The PDK used here is ASAP7 with modified .lib files: the timing, capacitance and power values were changed, while the .lef, .gds and wire RC files are unchanged. All results below are for the modified .lib, and differ from what the original PDK gives.

File: config.mk
export PLATFORM = asap7
export DESIGN_NAME = uart_tx_ctrl
export DESIGN_NICKNAME = d
export VERILOG_FILES = /design/src/rtl/uart_tx_pkg.sv /design/src/rtl/uart_tx_parity.sv /design/src/rtl/uart_tx_ctrl.sv
export SDC_FILE = /design/constraint.sdc
export NUM_CORES = 1
export LEC_CHECK = 0
export BUFFER_PORTS_ARGS = -buffer_cell BUFx3_ASAP7_75t_R
export CAP_MARGIN = 20
export CORE_MARGIN = 1
export CORE_UTILIZATION = 30
export CORNER = TC
export DETAILED_ROUTE_END_ITERATION = 16
export HOLD_SLACK_MARGIN = 2.0
export PLACE_DENSITY_LB_ADDON = 0.25
export SLEW_MARGIN = 20
export SYNTH_ARGS = -nofsm -noshare
export SYNTH_HDL_FRONTEND = slang
export SYNTH_SLANG_ARGS = --single-unit
export TC_NLDM_LIB_FILES = /design/modified/asap7sc7p5t_AO_RVT_TT_nldm_211120.lib /design/modified/asap7sc7p5t_INVBUF_RVT_TT_nldm_220122.lib /design/modified/asap7sc7p5t_OA_RVT_TT_nldm_211120.lib /design/modified/asap7sc7p5t_SIMPLE_RVT_TT_nldm_211120.lib /design/modified/asap7sc7p5t_SEQ_RVT_TT_nldm_220123.lib
File: constraint.sdc
# times in ps, capacitances in fF
create_clock -name clk -period 660 [get_ports clk]
set_clock_uncertainty 5 [all_clocks]
set_input_delay 99 -clock clk [delete_from_list [all_inputs] [get_ports clk]]
set_output_delay 99 -clock clk [all_outputs]
set_load 2 [all_outputs]
File: src/rtl/uart_tx_pkg.sv
// Shared definitions for the UART transmitter front end.
//   - mux_sel field codes, also used by tx_mux
//   - transmit FSM state type
package uart_tx_pkg;

    localparam logic [1:0] MUX_START = 2'b00;
    localparam logic [1:0] MUX_STOP  = 2'b01;
    localparam logic [1:0] MUX_DATA  = 2'b10;
    localparam logic [1:0] MUX_PAR   = 2'b11;

    typedef enum logic [2:0] {
        StIdle,
        StStart,
        StData,
        StParity,
        StStop
    } tx_state_e;

endpackage

File: src/rtl/uart_tx_parity.sv
// Combinational parity generator.
//   data     in  WIDTH  word to protect
//   par_typ  in  1      0 = even, 1 = odd
//   par_bit  out 1      parity bit for the word
module uart_tx_parity #(
    parameter int unsigned WIDTH = 8
) (
    input  logic [WIDTH-1:0] data,
    input  logic             par_typ,
    output logic             par_bit
);

    // Odd parity is the inverted even parity (XNOR reduction).
    assign par_bit = (^data) ^ par_typ;

endmodule

File: src/rtl/uart_tx_ctrl.sv
// UART transmitter control and datapath front end. One clk cycle is one bit period.
//   clk         in  1      TX bit clock
//   rst         in  1      asynchronous active-low reset
//   P_DATA      in  WIDTH  word to send, sampled on acceptance
//   Data_Valid  in  1      request, honoured only in idle
//   PAR_EN      in  1      insert parity bit after data
//   PAR_TYP     in  1      0 = even, 1 = odd parity
//   mux_sel     out 2      frame-field select for tx_mux
//   ser_data    out 1      current data bit, LSB first
//   par_bit     out 1      parity of the latched word
//   busy        out 1      high from start bit through stop bit
module uart_tx_ctrl
    import uart_tx_pkg::*;
#(
    parameter int unsigned WIDTH = 8
) (
    input  logic             clk,
    input  logic             rst,
    input  logic [WIDTH-1:0] P_DATA,
    input  logic             Data_Valid,
    input  logic             PAR_EN,
    input  logic             PAR_TYP,
    output logic [1:0]       mux_sel,
    output logic             ser_data,
    output logic             par_bit,
    output logic             busy
);

    localparam int unsigned CntW = (WIDTH > 2) ? $clog2(WIDTH) : 1;
    localparam logic [CntW-1:0] CntLast = CntW'(WIDTH - 1);

    tx_state_e        state_q;
    logic [WIDTH-1:0] shreg_q;
    logic [CntW-1:0]  cnt_q;
    logic             par_en_q;
    logic             par_bit_q;
    logic             par_calc;

    uart_tx_parity #(
        .WIDTH (WIDTH)
    ) u_parity (
        .data    (P_DATA),
        .par_typ (PAR_TYP),
        .par_bit (par_calc)
    );

    // Parity type needs no storage of its own: it is folded into par_bit_q at acceptance.
    always_ff @(posedge clk or negedge rst) begin
        if (!rst) begin
            state_q   <= StIdle;
            shreg_q   <= '0;
            cnt_q     <= '0;
            par_en_q  <= 1'b0;
            par_bit_q <= 1'b0;
        end else begin
            unique case (state_q)
                StIdle: begin
                    if (Data_Valid) begin
                        shreg_q   <= P_DATA;
                        par_en_q  <= PAR_EN;
                        par_bit_q <= par_calc;
                        cnt_q     <= '0;
                        state_q   <= StStart;
                    end
                end
                StStart: state_q <= StData;
                StData: begin
                    shreg_q <= shreg_q >> 1;
                    cnt_q   <= cnt_q + CntW'(1);
                    if (cnt_q == CntLast) begin
                        state_q <= par_en_q ? StParity : StStop;
                    end
                end
                StParity: state_q <= StStop;
                StStop:   state_q <= StIdle;
                default:  state_q <= StIdle;
            endcase
        end
    end

    // Shift register bit 0 is a flop, so ser_data carries no combinational logic.
    assign ser_data = shreg_q[0];
    assign par_bit  = par_bit_q;

    always_comb begin
        mux_sel = MUX_STOP;
        busy    = 1'b1;
        unique case (state_q)
            StIdle:   begin mux_sel = MUX_STOP; busy = 1'b0; end
            StStart:  mux_sel = MUX_START;
            StData:   mux_sel = MUX_DATA;
            StParity: mux_sel = MUX_PAR;
            StStop:   mux_sel = MUX_STOP;
            default:  begin mux_sel = MUX_STOP; busy = 1'b0; end
        endcase
    end

endmodule
File: asap7_excerpts/config.mk
# From asap7/config.mk (excerpt)
# A value set with ?= is a default, which the design's own settings replace.
export DONT_USE_CELLS          = *x1p*_ASAP7* *xp*_ASAP7*
export DONT_USE_CELLS          += SDF* ICG*
export PLACE_DENSITY ?= 0.60
export MIN_ROUTING_LAYER       ?= M2
export MIN_CLK_ROUTING_LAYER   ?= M4
export MAX_ROUTING_LAYER       ?= M7
File: asap7_excerpts/tech.lef
# From asap7/lef/asap7_tech_1x_201209.lef (excerpt)
LAYER M1
  TYPE ROUTING ;
  DIRECTION VERTICAL ;
  PITCH 0.036 ;
  WIDTH 0.018 ;
END M1
LAYER M2
  TYPE ROUTING ;
  DIRECTION HORIZONTAL ;
  WIDTH 0.018 ;
  PITCH 0.045 0.036 ;
END M2
LAYER M3
  TYPE ROUTING ;
  DIRECTION VERTICAL ;
  PITCH 0.036 ;
  WIDTH 0.018 ;
END M3
LAYER M4
  TYPE ROUTING ;
  DIRECTION HORIZONTAL ;
  PITCH 0.048 ;
  WIDTH 0.024 ;
END M4
LAYER M5
  TYPE ROUTING ;
  DIRECTION VERTICAL ;
  PITCH 0.048 ;
  WIDTH 0.024 ;
END M5
LAYER M6
  TYPE ROUTING ;
  DIRECTION HORIZONTAL ;
  PITCH 0.064 ;
  WIDTH 0.032 ;
END M6
LAYER M7
  TYPE ROUTING ;
  DIRECTION VERTICAL ;
  PITCH 0.064 ;
  WIDTH 0.032 ;
  TYPE ROUTING ;
  DIRECTION VERTICAL ;
END M7
# From asap7/lef/asap7sc7p5t_28_R_1x_220121a.lef (excerpt)
SITE asap7sc7p5t
  CLASS CORE ;
  SIZE 0.054 BY 0.270 ;
END asap7sc7p5t
File: asap7_excerpts/setRC.tcl
# From asap7/setRC.tcl (excerpt)
# Resistance in kohm and capacitance in fF, per um of wire. Final timing uses extracted values instead.
set_layer_rc -layer M2 -resistance 4.62311E-02 -capacitance 1.84542E-01
set_layer_rc -layer M3 -resistance 3.63251E-02 -capacitance 1.53955E-01
set_layer_rc -layer M4 -resistance 2.03083E-02 -capacitance 1.89434E-01
set_layer_rc -layer M5 -resistance 1.93005E-02 -capacitance 1.71593E-01
set_layer_rc -layer M6 -resistance 1.18619E-02 -capacitance 1.76146E-01
set_layer_rc -layer M7 -resistance 1.25311E-02 -capacitance 1.47030E-01
set_wire_rc -signal -resistance 3.23151E-02 -capacitance 1.73323E-01
set_wire_rc -clock -resistance 5.13971E-02 -capacitance 1.44549E-01
File: asap7_excerpts/modified/cells.lib
/* modified .lib (not the original values) */
/* An excerpt, not the whole library; the values are the modified ones that the flow read. Cells:
   for some kinds of gate, the type with the most instances after synthesis of the first run. Some
   cells of the worst setup path after layout of the first run are included. Some of that path's
   arcs have their delay table, with only the index points near the path's slews and loads. The
   other tables are samples, cut to their first index points. All files have the units and
   conditions of the first. Everything else is left out. */
/* /design/modified/asap7sc7p5t_AO_RVT_TT_nldm_211120.lib (modified) */
library (asap7sc7p5t_AO_RVT_TT_nldm_211120) {
  delay_model : table_lookup;
  capacitive_load_unit (1,ff);
  leakage_power_unit : "1pW";
  time_unit : "1ps";
  voltage_unit : "1V";
  nom_voltage : 0.7;
  lu_table_template (delay_template_7x7_x1) {
    variable_1 : input_net_transition;
    variable_2 : total_output_net_capacitance;
  }
  power_lut_template (power_template_7x7_x1) {
    variable_1 : input_transition_time;
    variable_2 : total_output_net_capacitance;
  }
  cell (AOI21x1_ASAP7_75t_R) {
    area : 0.11664;
    leakage_power () {
      value : 76.1754;
    }
    pin (Y) {
      direction : output;
      function : "(!A1 * !B) + (!A2 * !B)";
      timing () {
        related_pin : "A1";
        timing_sense : negative_unate;
        timing_type : combinational;
        cell_rise (delay_template_7x7_x1) {
          index_1 ("5, 10, 20");
          index_2 ("0.36, 0.72, 1.44");
          values ( \
            "14.7209, 17.4739, 22.7638", \
            "16.9679, 19.6948, 25.0163", \
            "20.3206, 23.6033, 29.5169" \
          );
        }
      }
      internal_power () {
        related_pin : "B";
        when : "(!A1 * !A2)";
        rise_power (power_template_7x7_x1) {
          index_1 ("5, 10");
          index_2 ("0.36, 0.72");
          values ( \
            "0.131902, 0.133954", \
            "0.128914, 0.131467" \
          );
        }
      }
    }
    pin (A1) {
      direction : input;
      capacitance : 1.2349;
    }
    pin (A2) {
      direction : input;
      capacitance : 1.06925;
    }
    pin (B) {
      direction : input;
      capacitance : 1.25915;
    }
  }
}
/* /design/modified/asap7sc7p5t_INVBUF_RVT_TT_nldm_220122.lib (modified) */
library (asap7sc7p5t_INVBUF_RVT_TT_nldm_211120) {
  lu_table_template (delay_template_7x7_x1) {
    variable_1 : input_net_transition;
    variable_2 : total_output_net_capacitance;
  }
  cell (BUFx12f_ASAP7_75t_R) {
    area : 0.26244;
    leakage_power () {
      value : 605.723;
    }
    pin (Y) {
      direction : output;
      function : "A";
    }
    pin (A) {
      direction : input;
      capacitance : 2.29602;
    }
  }
  cell (BUFx3_ASAP7_75t_R) {
    area : 0.08748;
    pin (Y) {
      direction : output;
      function : "A";
      timing () {
        related_pin : "A";
        timing_sense : positive_unate;
        timing_type : combinational;
        cell_fall (delay_template_7x7_x1) {
          index_1 ("20, 40");
          index_2 ("1.44, 2.88");
          values ( \
            "42.2832, 46.5339", \
            "54.1989, 58.6706" \
          );
        }
      }
    }
    pin (A) {
      direction : input;
      capacitance : 0.616998;
    }
  }
  cell (INVx1_ASAP7_75t_R) {
    area : 0.04374;
    leakage_power () {
      value : 30.6953;
    }
    pin (Y) {
      direction : output;
      function : "!A";
      timing () {
        related_pin : "A";
        timing_sense : negative_unate;
        timing_type : combinational;
        cell_rise (delay_template_7x7_x1) {
          index_1 ("80, 160");
          index_2 ("0.72, 1.44, 2.88, 5.76");
          values ( \
            "32.6799, 43.5911, 60.0481, 84.1954", \
            "44.2761, 59.3723, 82.2446, 115.895" \
          );
        }
      }
    }
    pin (A) {
      direction : input;
      capacitance : 0.867899;
    }
  }
}
/* /design/modified/asap7sc7p5t_OA_RVT_TT_nldm_211120.lib (modified) */
library (asap7sc7p5t_OA_RVT_TT_nldm_211120) {
  lu_table_template (delay_template_7x7_x1) {
    variable_1 : input_net_transition;
    variable_2 : total_output_net_capacitance;
  }
  cell (OA211x2_ASAP7_75t_R) {
    area : 0.11664;
    leakage_power () {
      value : 117.25;
    }
    pin (Y) {
      direction : output;
      function : "(A1 * B * C) + (A2 * B * C)";
    }
    pin (A1) {
      direction : input;
      capacitance : 0.566187;
    }
    pin (A2) {
      direction : input;
      capacitance : 0.599613;
    }
    pin (B) {
      direction : input;
      capacitance : 0.456822;
    }
    pin (C) {
      direction : input;
      capacitance : 0.469167;
    }
  }
  cell (OAI21x1_ASAP7_75t_R) {
    area : 0.11664;
    pin (Y) {
      direction : output;
      function : "(!A1 * !A2) + (!B)";
      timing () {
        related_pin : "A1";
        timing_sense : negative_unate;
        timing_type : combinational;
        cell_fall (delay_template_7x7_x1) {
          index_1 ("20, 40, 80");
          index_2 ("0.72, 1.44");
          values ( \
            "12.135, 15.077", \
            "15.0562, 18.6554", \
            "18.8563, 23.6401" \
          );
        }
      }
    }
    pin (A1) {
      direction : input;
      capacitance : 1.29038;
    }
    pin (A2) {
      direction : input;
      capacitance : 1.1049;
    }
    pin (B) {
      direction : input;
      capacitance : 1.4508;
    }
  }
}
/* /design/modified/asap7sc7p5t_SIMPLE_RVT_TT_nldm_211120.lib (modified) */
library (asap7sc7p5t_SIMPLE_RVT_TT_nldm_211120) {
  lu_table_template (delay_template_7x7_x1) {
    variable_1 : input_net_transition;
    variable_2 : total_output_net_capacitance;
  }
  power_lut_template (power_template_7x7_x1) {
    variable_1 : input_transition_time;
    variable_2 : total_output_net_capacitance;
  }
  cell (AND2x2_ASAP7_75t_R) {
    area : 0.08748;
    leakage_power () {
      value : 202.211;
    }
    pin (Y) {
      direction : output;
      function : "(A * B)";
      timing () {
        related_pin : "B";
        timing_sense : positive_unate;
        timing_type : combinational;
        cell_rise (delay_template_7x7_x1) {
          index_1 ("20, 40, 80, 160");
          index_2 ("1.44, 2.88");
          values ( \
            "42.6395, 48.974", \
            "51.6585, 58.1479", \
            "63.5878, 70.1478", \
            "79.2707, 86.1916" \
          );
        }
      }
    }
    pin (A) {
      direction : input;
      capacitance : 0.526825;
    }
    pin (B) {
      direction : input;
      capacitance : 0.573691;
    }
  }
  cell (NAND2x1_ASAP7_75t_R) {
    area : 0.08748;
    leakage_power () {
      value : 120.431;
    }
    pin (Y) {
      direction : output;
      function : "(!A) + (!B)";
      timing () {
        related_pin : "A";
        timing_sense : negative_unate;
        timing_type : combinational;
        cell_rise (delay_template_7x7_x1) {
          index_1 ("5, 10, 20");
          index_2 ("0.72, 1.44, 2.88");
          values ( \
            "16.3958, 21.0793, 30.214", \
            "19.1061, 23.9433, 33.0476", \
            "24.8861, 29.6321, 38.8492" \
          );
        }
      }
    }
    pin (A) {
      direction : input;
      capacitance : 1.00008;
    }
    pin (B) {
      direction : input;
      capacitance : 1.00023;
    }
  }
  cell (NOR2x1_ASAP7_75t_R) {
    area : 0.08748;
    leakage_power () {
      value : 60.7265;
    }
    pin (Y) {
      direction : output;
      function : "(!A * !B)";
      timing () {
        related_pin : "A";
        timing_sense : negative_unate;
        timing_type : combinational;
        cell_rise (delay_template_7x7_x1) {
          index_1 ("5, 10");
          index_2 ("0.72, 1.44");
          values ( \
            "14.6239, 19.0447", \
            "16.9931, 21.4488" \
          );
        }
      }
    }
    pin (A) {
      direction : input;
      capacitance : 1.12152;
    }
    pin (B) {
      direction : input;
      capacitance : 1.13924;
    }
  }
  cell (OR2x6_ASAP7_75t_R) {
    area : 0.17496;
    leakage_power () {
      value : 307.691;
    }
    pin (Y) {
      direction : output;
      function : "(A) + (B)";
      timing () {
        related_pin : "A";
        timing_sense : positive_unate;
        timing_type : combinational;
        cell_rise (delay_template_7x7_x1) {
          index_1 ("5, 10, 20");
          index_2 ("2.88, 5.76, 11.52");
          values ( \
            "34.5802, 39.4173, 47.6014", \
            "37.5511, 42.3794, 50.549", \
            "43.9027, 48.6878, 56.7873" \
          );
        }
      }
    }
    pin (A) {
      direction : input;
      capacitance : 1.15911;
    }
    pin (B) {
      direction : input;
      capacitance : 1.14333;
    }
  }
  cell (TIEHIx1_ASAP7_75t_R) {
    area : 0.04374;
    leakage_power () {
      value : 0.569941;
    }
    pin (H) {
      direction : output;
      function : "1";
    }
  }
  cell (XNOR2x2_ASAP7_75t_R) {
    area : 0.16038;
    leakage_power () {
      value : 279.114;
    }
    pin (Y) {
      direction : output;
      function : "(A * B) + (!A * !B)";
      timing () {
        related_pin : "A";
        timing_sense : positive_unate;
        timing_type : combinational;
        when : "B";
        cell_rise (delay_template_7x7_x1) {
          index_1 ("5, 10");
          index_2 ("1.44, 2.88");
          values ( \
            "24.1316, 28.2042", \
            "25.404, 29.476" \
          );
        }
      }
      internal_power () {
        related_pin : "B";
        when : "!A";
        rise_power (power_template_7x7_x1) {
          index_1 ("5, 10, 20");
          index_2 ("1.44, 2.88");
          values ( \
            "0.470103, 0.477628", \
            "0.466303, 0.473515", \
            "0.460706, 0.467918" \
          );
        }
      }
    }
    pin (A) {
      direction : input;
      capacitance : 1.04074;
    }
    pin (B) {
      direction : input;
      capacitance : 1.00617;
    }
  }
}
/* /design/modified/asap7sc7p5t_SEQ_RVT_TT_nldm_220123.lib (modified) */
library (asap7sc7p5t_SEQ_RVT_TT_nldm_220123) {
  lu_table_template (delay_template_7x7) {
    variable_1 : input_net_transition;
    variable_2 : total_output_net_capacitance;
  }
  power_lut_template (passive_power_template_7x1) {
    variable_1 : input_transition_time;
  }
  cell (DFFASRHQNx1_ASAP7_75t_R) {
    area : 0.37908;
    leakage_power () {
      value : 196.217;
    }
    pin (QN) {
      direction : output;
      function : "IQN";
      timing () {
        related_pin : "CLK";
        timing_sense : non_unate;
        timing_type : rising_edge;
        cell_fall (delay_template_7x7) {
          index_1 ("20, 40, 80, 160");
          index_2 ("5.76, 11.52");
          values ( \
            "104.6, 130.978", \
            "111.519, 137.916", \
            "121.553, 147.954", \
            "135.23, 161.609" \
          );
        }
      }
    }
    pin (CLK) {
      direction : input;
      capacitance : 0.64343;
      internal_power () {
        when : "(!D * !RESETN * !SETN * !QN)";
        rise_power (passive_power_template_7x1) {
          index_1 ("5, 10, 20");
          values ( \
            "0.20026, 0.198081, 0.194421" \
          );
        }
      }
    }
    pin (D) {
      direction : input;
      capacitance : 0.780734;
    }
    pin (RESETN) {
      direction : input;
      capacitance : 1.02831;
    }
    pin (SETN) {
      direction : input;
      capacitance : 1.50044;
    }
    ff (IQN,IQNN) {
      clear : "!SETN";
      clocked_on : "CLK";
      next_state : "!D";
      preset : "!RESETN";
    }
  }
}
(results with the modified .lib)
# [Cells and area after synthesis of the first run, for the excerpt's cell types]
[synth_cells_by_type] lib_cell="DFFASRHQNx1" n=16 area_um2=6.065
[synth_cells_by_type] lib_cell="NAND2x1" n=10 area_um2=0.875
[synth_cells_by_type] lib_cell="AOI21x1" n=8 area_um2=0.933
[synth_cells_by_type] lib_cell="XNOR2x2" n=7 area_um2=1.123
[synth_cells_by_type] lib_cell="OA211x2" n=7 area_um2=0.816
[synth_cells_by_type] lib_cell="NOR2x1" n=7 area_um2=0.612
[synth_cells_by_type] lib_cell="AND2x2" n=5 area_um2=0.437
[synth_cells_by_type] lib_cell="INVx1" n=4 area_um2=0.175
[synth_cells_by_type] lib_cell="BUFx12f" n=2 area_um2=0.525
[synth_cells_by_type] lib_cell="OR2x6" n=2 area_um2=0.350
[synth_cells_by_type] lib_cell="OAI21x1" n=2 area_um2=0.233
[synth_cells_by_type] lib_cell="TIEHIx1" n=1 area_um2=0.044
[synth_cells_by_type] lib_cell="types not in the excerpt (11)" n=21 area_um2=2.362
[synth_cells_by_type] lib_cell="all cells" n=92 area_um2=14.551

# [Slew, load and delay along the final worst setup path of the first run]
# Loads are pin plus wire capacitance. Wire resistance can move a delay away from a plain table lookup.
[layout_path_start] path_kind="flip-flop to output port" launch_clk_at_ps=94.5
[layout_arcs] lib_cell="DFFASRHQNx1" arc="CLK->QN" edge_in_out="rise->fall" input_wire_delay_ps=0.0 input_slew_ps=66.1 fanout=7 output_load_fF=7.85 arc_delay_ps=127.2
[layout_arcs] lib_cell="INVx1" arc="A->Y" edge_in_out="fall->rise" input_wire_delay_ps=0.4 input_slew_ps=88.8 fanout=3 output_load_fF=2.48 arc_delay_ps=57.6
[layout_arcs] lib_cell="AND2x2" arc="B->Y" edge_in_out="rise->rise" input_wire_delay_ps=0.2 input_slew_ps=68.0 fanout=2 output_load_fF=2.04 arc_delay_ps=62.7
[layout_arcs] lib_cell="OAI21x1" arc="A1->Y" edge_in_out="rise->fall" input_wire_delay_ps=0.1 input_slew_ps=28.1 fanout=1 output_load_fF=0.65 arc_delay_ps=13.0
[layout_arcs] lib_cell="BUFx3" arc="A->Y" edge_in_out="fall->fall" input_wire_delay_ps=0.0 input_slew_ps=26.0 fanout=1 output_load_fF=2.11 arc_delay_ps=47.8
[layout_path_end] arrival_ps=403.6 t_required_ps=556.0 setup_slack_ps=152.4

(results with the modified .lib)
==> results of run 1 <==
state kept, by name, indices dropped and copies added, names as in the netlist:
name      cells
cnt_q         3
par_bit       1
par_en_q      1
shreg_q       8
state_q       3
cell families after synthesis:
| family | Yosys count | share of synthesized area [%] |
|---|---|---|
| AOI/OAI and AO/OA | 27 | 20.3 |
| xor gates and xnor gates | 9 | 9.92 |
| buffers and inverters | 10 | 7.62 |
| DFF | 16 | 41.7 |
| other | 1 | 0.301 |
| and+or+nand+nor | 29 | 20.1 |
power breakdown:
group	total [mW]	internal [mW]	switching, mW	leakage (nW)
Sequential	0.0537	0.0357	0.0180	1.87
Clock	0.0205	0.00904	0.0114	0.379
Combinational	0.0851	0.0363	0.0488	6.80
layout make-up:
| type | instances | area, um^2 |
|---|---|---|
| tie | 16 | 0.700 |
| timing repair buffer | 18 | 1.56 |
| sequential | 16 | 6.07 |
| multi-input combinational | 65 | 7.33 |
| clock buffer | 4 | 0.423 |
| tap | 50 | 1.46 |
| inverter | 4 | 0.175 |
| fill | 228 | 28.9 |
timing repair:
item                                   in CTS  in global routing
endpoints found under the hold margin       0                  6
hold buffers                                0                  1
setup buffers                               0                  0
routing by layer:
layer  vias up  GRT usage, %  wire length [um]
M5           0          1.26                10
M4          12          1.99                17
M2         464          8.56                92
M7           -             0                 0
M6           0             0                 0
M3          32          6.94               102
M1         350             -                 -
final timing paths:
| kind | startpoint | to | cells after the start |
|---|---|---|---|
| max in group asynchronous | rst | state_q[2] | 2 |
| min reg2reg | shreg_q[5] | shreg_q[5] | 1 |
| min | PAR_EN | par_en_q | 2 |
| max | state_q[1] | mux_sel[0] | 4 |
| min in group asynchronous | rst | shreg_q[3] | 2 |
| max reg2reg | state_q[1] | shreg_q[3] | 5 |
worst register-to-register path, stage by stage, from the launching register on:
cell         delay [ps]
DFFASRHQNx1         127
NAND2x2              66
NOR2x2               55
OR2x6                78
OA211x2              52
AOI21x1              27
cell usage in the layout, fill, tap and decap left out, drive strengths merged:
| cell type | count |
|---|---|
| OR4 | 1 |
| OR5 | 1 |
| AOI21 | 8 |
| XNOR2 | 7 |
| AND2 | 5 |
| OAI22 | 1 |
| BUF | 22 |
| DFFASRHQN | 16 |
| OA211 | 7 |
| XOR2 | 2 |
| TIEHI | 16 |
| NOR2 | 8 |
| AO21 | 6 |
| INV | 4 |
| OAI21 | 2 |
| NAND2 | 12 |
| OR2 | 2 |
| OA21 | 3 |
==> metrics.txt, run 1 <==
Final Max Slew Viols 0; Max-Cap Viols 0; pre-CTS WS 233 ps; overall power 0.159 mW; CTS Sinks 16; Crit. End Element primary output; Detailed Route Iter0 Violations 23; crit-path cells INVx1 > AND2x2 > OAI21x1 > BUFx3; Post-Syn Area 14.6 um^2; CTS tree done; Non-Filler Instances 173; slack of the critical path 152 ps; die area 80.4 um^2; Clock Latency Late Sink 96 ps; CTS root buf BUFx2; critical path class reg -> out; Antenna diodes 0; Synth Area per Inst 0.158 um^2; DP HPWL 177 um; top_reg_cell synth DFFASRHQNx1; minimum clock period after layout 508 ps; first-pass GRT wire length 382 um; wire length per cell 1.29 um; share of synthesized flip-flops with an asynchronous set or reset 100%; maximum clock insertion buffer count 2; CP bufs+invs 2; Die X 8.96 um; fin util 38.0%; Synth cell types 23; Hold Slack 35.0 ps; vias in the first global route 883; VDD IR max 2.07 mV; Synth area leaders DFFASRHQNx1 42%, XNOR2x2 7.7%, AOI21x1 6.4%; routed wire length 223 um; total gr overflow 0; Worst-path clk slew 66 ps; CP max FO 7; vias 858; actual transition at the worst max-transition pin 163 ps; startpoint class of the critical path flop; register area share after synthesis 41.7%; Max Fclk 1.97 GHz; CTS H-tree lvls 1; Core Region 46.7 um^2; Lkg Pwr 9.05 nW; row cnt 25; # port buffers 17; pin count of the biggest net entering global routing 19; R2R Setup Slk 226 ps; synth-to-layout area growth 21.7%; CTS buffer count 3; DR pass1 iterations 2; post-route cell area 17.7 um^2; post-cts sizing count 0; fin crit share 76.9%; synthesized instance count 92; Die H 8.96 um; Placement Cell Area 17.2 um^2; share of cells above drive strength 1 41.5%; status finished, final reports clean; Total GRT Usage 3.82%; GPL Wtd Cong 0.483; Yosys warnings 1; cell total after placement 168; setup total negative slack 0 ps; FF+latch count, synth 16; final setup vio count 0; most numerous cell in the Yosys netlist DFFASRHQNx1; cell family with most CP delay flip-flops; top cell type's share of synthesized area 41.7%; Vias/cell 4.96; Post-DRT Antenna Nets 0; Yosys top cell by area DFFASRHQNx1; PwrDens 8990 mW/mm^2; Final Hold Fails 0; I/O Pins 18; most frequent cells after synthesis 16 x DFFASRHQNx1, 10 x NAND2x1, 8 x AOI21x1; CP arrival 404 ps; # DRC 0; Slew headroom 49.0%; critical path's largest stage delay 127 ps; fin nets 137; RSZ-0062 raised after global routing no; worst min-delay path class in -> reg; worst path required time 556 ps; Initial Util 31.2%; CP max-delay cell DFFASRHQNx1
No activity file was read; power rests on OpenSTA's default activity.
==> run 2, diff against run 1 <==
clock period = 520 ps   (was 660 ps; I/O delays follow)
(results with the modified .lib)
==> run 2 against run 1 <==
Non-clock buffer count is the same; via count rose by 4.0%; worst setup slack worse by 120 ps; design area unchanged; largest cell class unchanged; power rose by 27%; combinational power grew 27%; core utilization is the same; global-route usage decreased by 0.064 points.
==> metrics.txt, run 2 (same netlist as run 1, synthesis figures left out) <==
Clock Latency Late Sink 97 ps; CTS buffer count 3; Total GRT Usage 3.76%; Initial Util 31.2%; CTS root buf BUFx2; fin crit share 93.7%; DP HPWL 177 um; Fill cells 241; Core Region 46.7 um^2; CTS tree done; minimum clock period after layout 487 ps; Slew headroom 48.9%; fin nets 137; post-cts sizing count 0; Largest regs shreg_q x8, cnt_q x3, state_q x3; GPL Wtd Cong 0.483; # DRC 0; total gr overflow 0; RSZ-0062 raised after global routing no; most common cell after layout, fill and taps aside BUFx3; Antenna diodes 0; maximum clock insertion buffer count 2; worst setup path end mux_sel[0]; CTS Sinks 16; CP arrival 404 ps; vias 892; M3 Use GR 7.06%; Non-Filler Instances 173; gr busiest metal M2; vias in the first global route 871; slack of the critical path 32.5 ps; Detailed Route Iter0 Violations 2; PwrDens 11400 mW/mm^2; cells on worst reg2reg path 5; # port buffers 17; Final Max Slew Viols 0; CP max FO 7; Lkg Pwr 9.05 nW; cell total after placement 168; row cnt 25; Max Fclk 2.05 GHz; Vias/cell 5.16; synth-to-layout area growth 21.7%; setup total negative slack 0 ps; r2r endpoint shreg_q[1]; crit path launch state_q[1]; pin count of the biggest net entering global routing 19; status finished, final reports clean; Final Hold Fails 0; Crit Reg-Reg Startpoint state_q[1]; overall power 0.202 mW; fin util 38.0%; Die H 8.96 um; grt M4 use 1.99%; worst min-delay path class in -> reg; actual transition at the worst max-transition pin 164 ps; wire length per cell 1.30 um; Worst-path clk slew 65 ps; Hold Slack 15.2 ps; Top reg by flops shreg_q; I/O Pins 18; die area 80.4 um^2; crit-path cells INVx1 > AND2x2 > OAI21x1 > BUFx3; post-route cell area 17.7 um^2; critical path class reg -> out; DR pass1 iterations 2; CTS H-tree lvls 1; Worst Hold Launch PAR_EN; worst path required time 437 ps; Crit. End Element primary output; final setup vio count 0; Placement Cell Area 17.2 um^2; max reg flops 8; Post-DRT Antenna Nets 0; VDD IR max 2.76 mV; M2 GRT Util 8.00%; Max-Cap Viols 0; routed wire length 225 um; startpoint class of the critical path flop; critical path's largest stage delay 127 ps; share of cells above drive strength 1 41.5%; first-pass GRT wire length 372 um; commonest cells after routing, fill and taps aside 17 x BUFx3, 16 x DFFASRHQNx1, 16 x TIEHIx1; Die X 8.96 um; R2R Setup Slk 88 ps; pre-CTS WS 96.3 ps; CP max-delay cell DFFASRHQNx1
-- run 2: worst min path at each step --
stage,depth (start not counted),end
2_1_floorplan,0,cnt_q[0]
3_3_place_gp,1,shreg_q[4]
3_5_place_dp,1,shreg_q[4]
4_1_cts,2,par_en_q
5_1_grt,2,par_en_q
6_report,2,par_en_q
-- run 2: power by group --
part	internal [mW]	switching, mW
logic	0.0461	0.0617
registers	0.0453	0.0230
clock network	0.0115	0.0146
-- run 2: layout make-up --
type                       count  area, um^2  area share (%)
multi-input combinational     65        7.33            41.4
tap                           50        1.46            8.23
tie                           16       0.700            3.95
timing repair buffer          18        1.56            8.81
clock buffer                   4       0.423            2.39
sequential                    16        6.07            34.2
inverter                       4       0.175           0.988
-- run 2: timing repair --
action                                 in CTS  in global routing
endpoints found under the hold margin      16                  0
hold buffers                                1                  0
setup buffers                               0                  0
-- run 2: critical path, delay by kind of cell, from the launching register on --
kind	cells	cell delay (ps)
flip-flops	1	127
buffers and inverters	2	106
AND/OR/NAND/NOR	1	62
AO/OA/AOI/OAI	1	14
-- run 2: layer usage --
| layer | share of wire, % | wire length, um | vias to the layer above |
|---|---|---|---|
| M7 | 0 | 0 | - |
| M6 | 0 | 0 | 0 |
| M5 | 4.4 | 10 | 0 |
| M4 | 7.6 | 17 | 15 |
| M3 | 48 | 108 | 32 |
| M2 | 39 | 88 | 495 |
| M1 | - | - | 350 |
==> run 3, diff against run 2 <==
SETUP_SLACK_MARGIN = 50.0   (was unset)
(results with the modified .lib)
==> run 3 against run 2 <==
Design area is 1.3% higher; sequential share of layout area down 0.45 points; flip-flop and latch count unchanged; critical path type unchanged; highest routed layer unchanged.
==> metrics.txt, run 3 (same netlist as run 1, synthesis figures left out) <==
status finished, final reports clean; Top reg by flops shreg_q; fin crit share 84.6%; DR pass1 iterations 2; CTS buffer count 3; die area 80.4 um^2; actual transition at the worst max-transition pin 165 ps; max reg flops 8; CTS H-tree lvls 1; GPL Wtd Cong 0.483; critical path's largest stage delay 96 ps; r2r endpoint shreg_q[1]; Core Region 46.7 um^2; Final Max Slew Viols 0; cells on worst reg2reg path 5; commonest cells after routing, fill and taps aside 18 x BUFx3, 16 x DFFASRHQNx1, 16 x TIEHIx1; Initial Util 31.2%; synth-to-layout area growth 23.3%; RSZ-0062 raised after global routing no; pin count of the biggest net entering global routing 19; Max-Cap Viols 0; overall power 0.206 mW; row cnt 25; # port buffers 17; Total GRT Usage 3.85%; most common cell after layout, fill and taps aside BUFx3; CP bufs+invs 2; Max Fclk 2.27 GHz; final setup vio count 0; CP Depth 4; I/O Pins 18; critical path class reg -> out; Detailed Route Iter0 Violations 6; worst min-delay path class in -> reg; cell total after placement 168; M4 WL 17 um; CP max-delay cell DFFASRHQNx1; Vias/cell 5.14; Antenna diodes 0; Post-DRT Antenna Nets 0; CTS tree done; CTS Sinks 16; maximum clock insertion buffer count 2; pre-CTS WS 96.3 ps; Final Hold Fails 0; CTS root buf BUFx2; crit path launch state_q[1]; vias in the first global route 890; routed wire length 231 um; Fill cells 243; PwrDens 11500 mW/mm^2; fin util 38.5%; R2R Setup Slk 87 ps; vias 899; minimum clock period after layout 440 ps; Crit. End Element primary output; Die H 8.96 um; cell family with most CP delay flip-flops; total gr overflow 0; VDD IR max 2.76 mV; setup total negative slack 0 ps; fin nets 139; worst setup path end busy; DRT M2 WL 90 um; DP HPWL 177 um; Worst-path clk slew 65 ps; CP arrival 357 ps; Die X 8.96 um; share of cells above drive strength 1 42.4%; Placement Cell Area 17.2 um^2; crit-path cells BUFx6f > NAND2x1 > XNOR2x2 > BUFx3; first-pass GRT wire length 382 um; startpoint class of the critical path flop; Hold Slack 15.2 ps; # DRC 0; M3 WL post-DR 112 um; slack of the critical path 80.2 ps; wire length per cell 1.32 um; Lkg Pwr 9.30 nW; worst path required time 437 ps; Slew headroom 48.4%; Non-Filler Instances 175; post-route cell area 17.9 um^2; Clock Latency Late Sink 97 ps; Crit Reg-Reg Startpoint state_q[0]; Largest regs shreg_q x8, cnt_q x3, state_q x3; CP max FO 4
run 3: layer usage:
metal  part of all wire, %  GRT usage [%]  up-vias
M3                      48           7.34       34
M7                       0              0        -
M1                       -              -      354
M2                      39           8.14      496
M4                     7.4           1.99       15
M5                     4.3           1.37        0
M6                       0              0        0
run 3: how the worst min path moves through the flow:
stage | end | slack, ps | cells past startpoint | from
2_1_floorplan | cnt_q[0] | 47 | 0 | rst
3_3_place_gp | shreg_q[4] | 77 | 1 | shreg_q[4]
3_5_place_dp | shreg_q[4] | 78 | 1 | shreg_q[4]
4_1_cts | par_en_q | 12 | 2 | PAR_EN
5_1_grt | par_en_q | 8 | 2 | PAR_EN
6_report | par_en_q | 15 | 2 | PAR_EN
run 3: worst reg2reg max path: stages (launching register included):
cell	delay [ps]
DFFASRHQNx1	118
NAND2x2	69
NOR2x2	62
OR2x6	78
OA211x2	52
AOI21x1	27
run 3: layout make-up:
type                            instances  area [um^2]  area share, %
Multi-Input combinational cell         65         7.33           40.9
Clock buffer                            4        0.423           2.36
Sequential cell                        16         6.07           33.8
Timing Repair Buffer                   20         1.79           9.99
Tap cell                               50         1.46           8.12
Tie cell                               16        0.700           3.90
Inverter                                4        0.175          0.975
run 3: what timing repair did:
| action | 4_1_cts | 5_1_grt |
|---|---|---|
| setup buffers | 2 | 0 |
| hold buffers | 1 | 0 |
| endpoints found under the hold margin | 16 | 0 |
| resized for setup | 0 | 0 |
| setup endpoints to repair | 1 | 0 |
run 3: power breakdown:
part	total, mW	switching, mW	internal, mW
sequential	0.0658	0.0205	0.0453
combinational	0.114	0.0654	0.0490
clock	0.0261	0.0146	0.0115
total	0.206	0.101	0.106
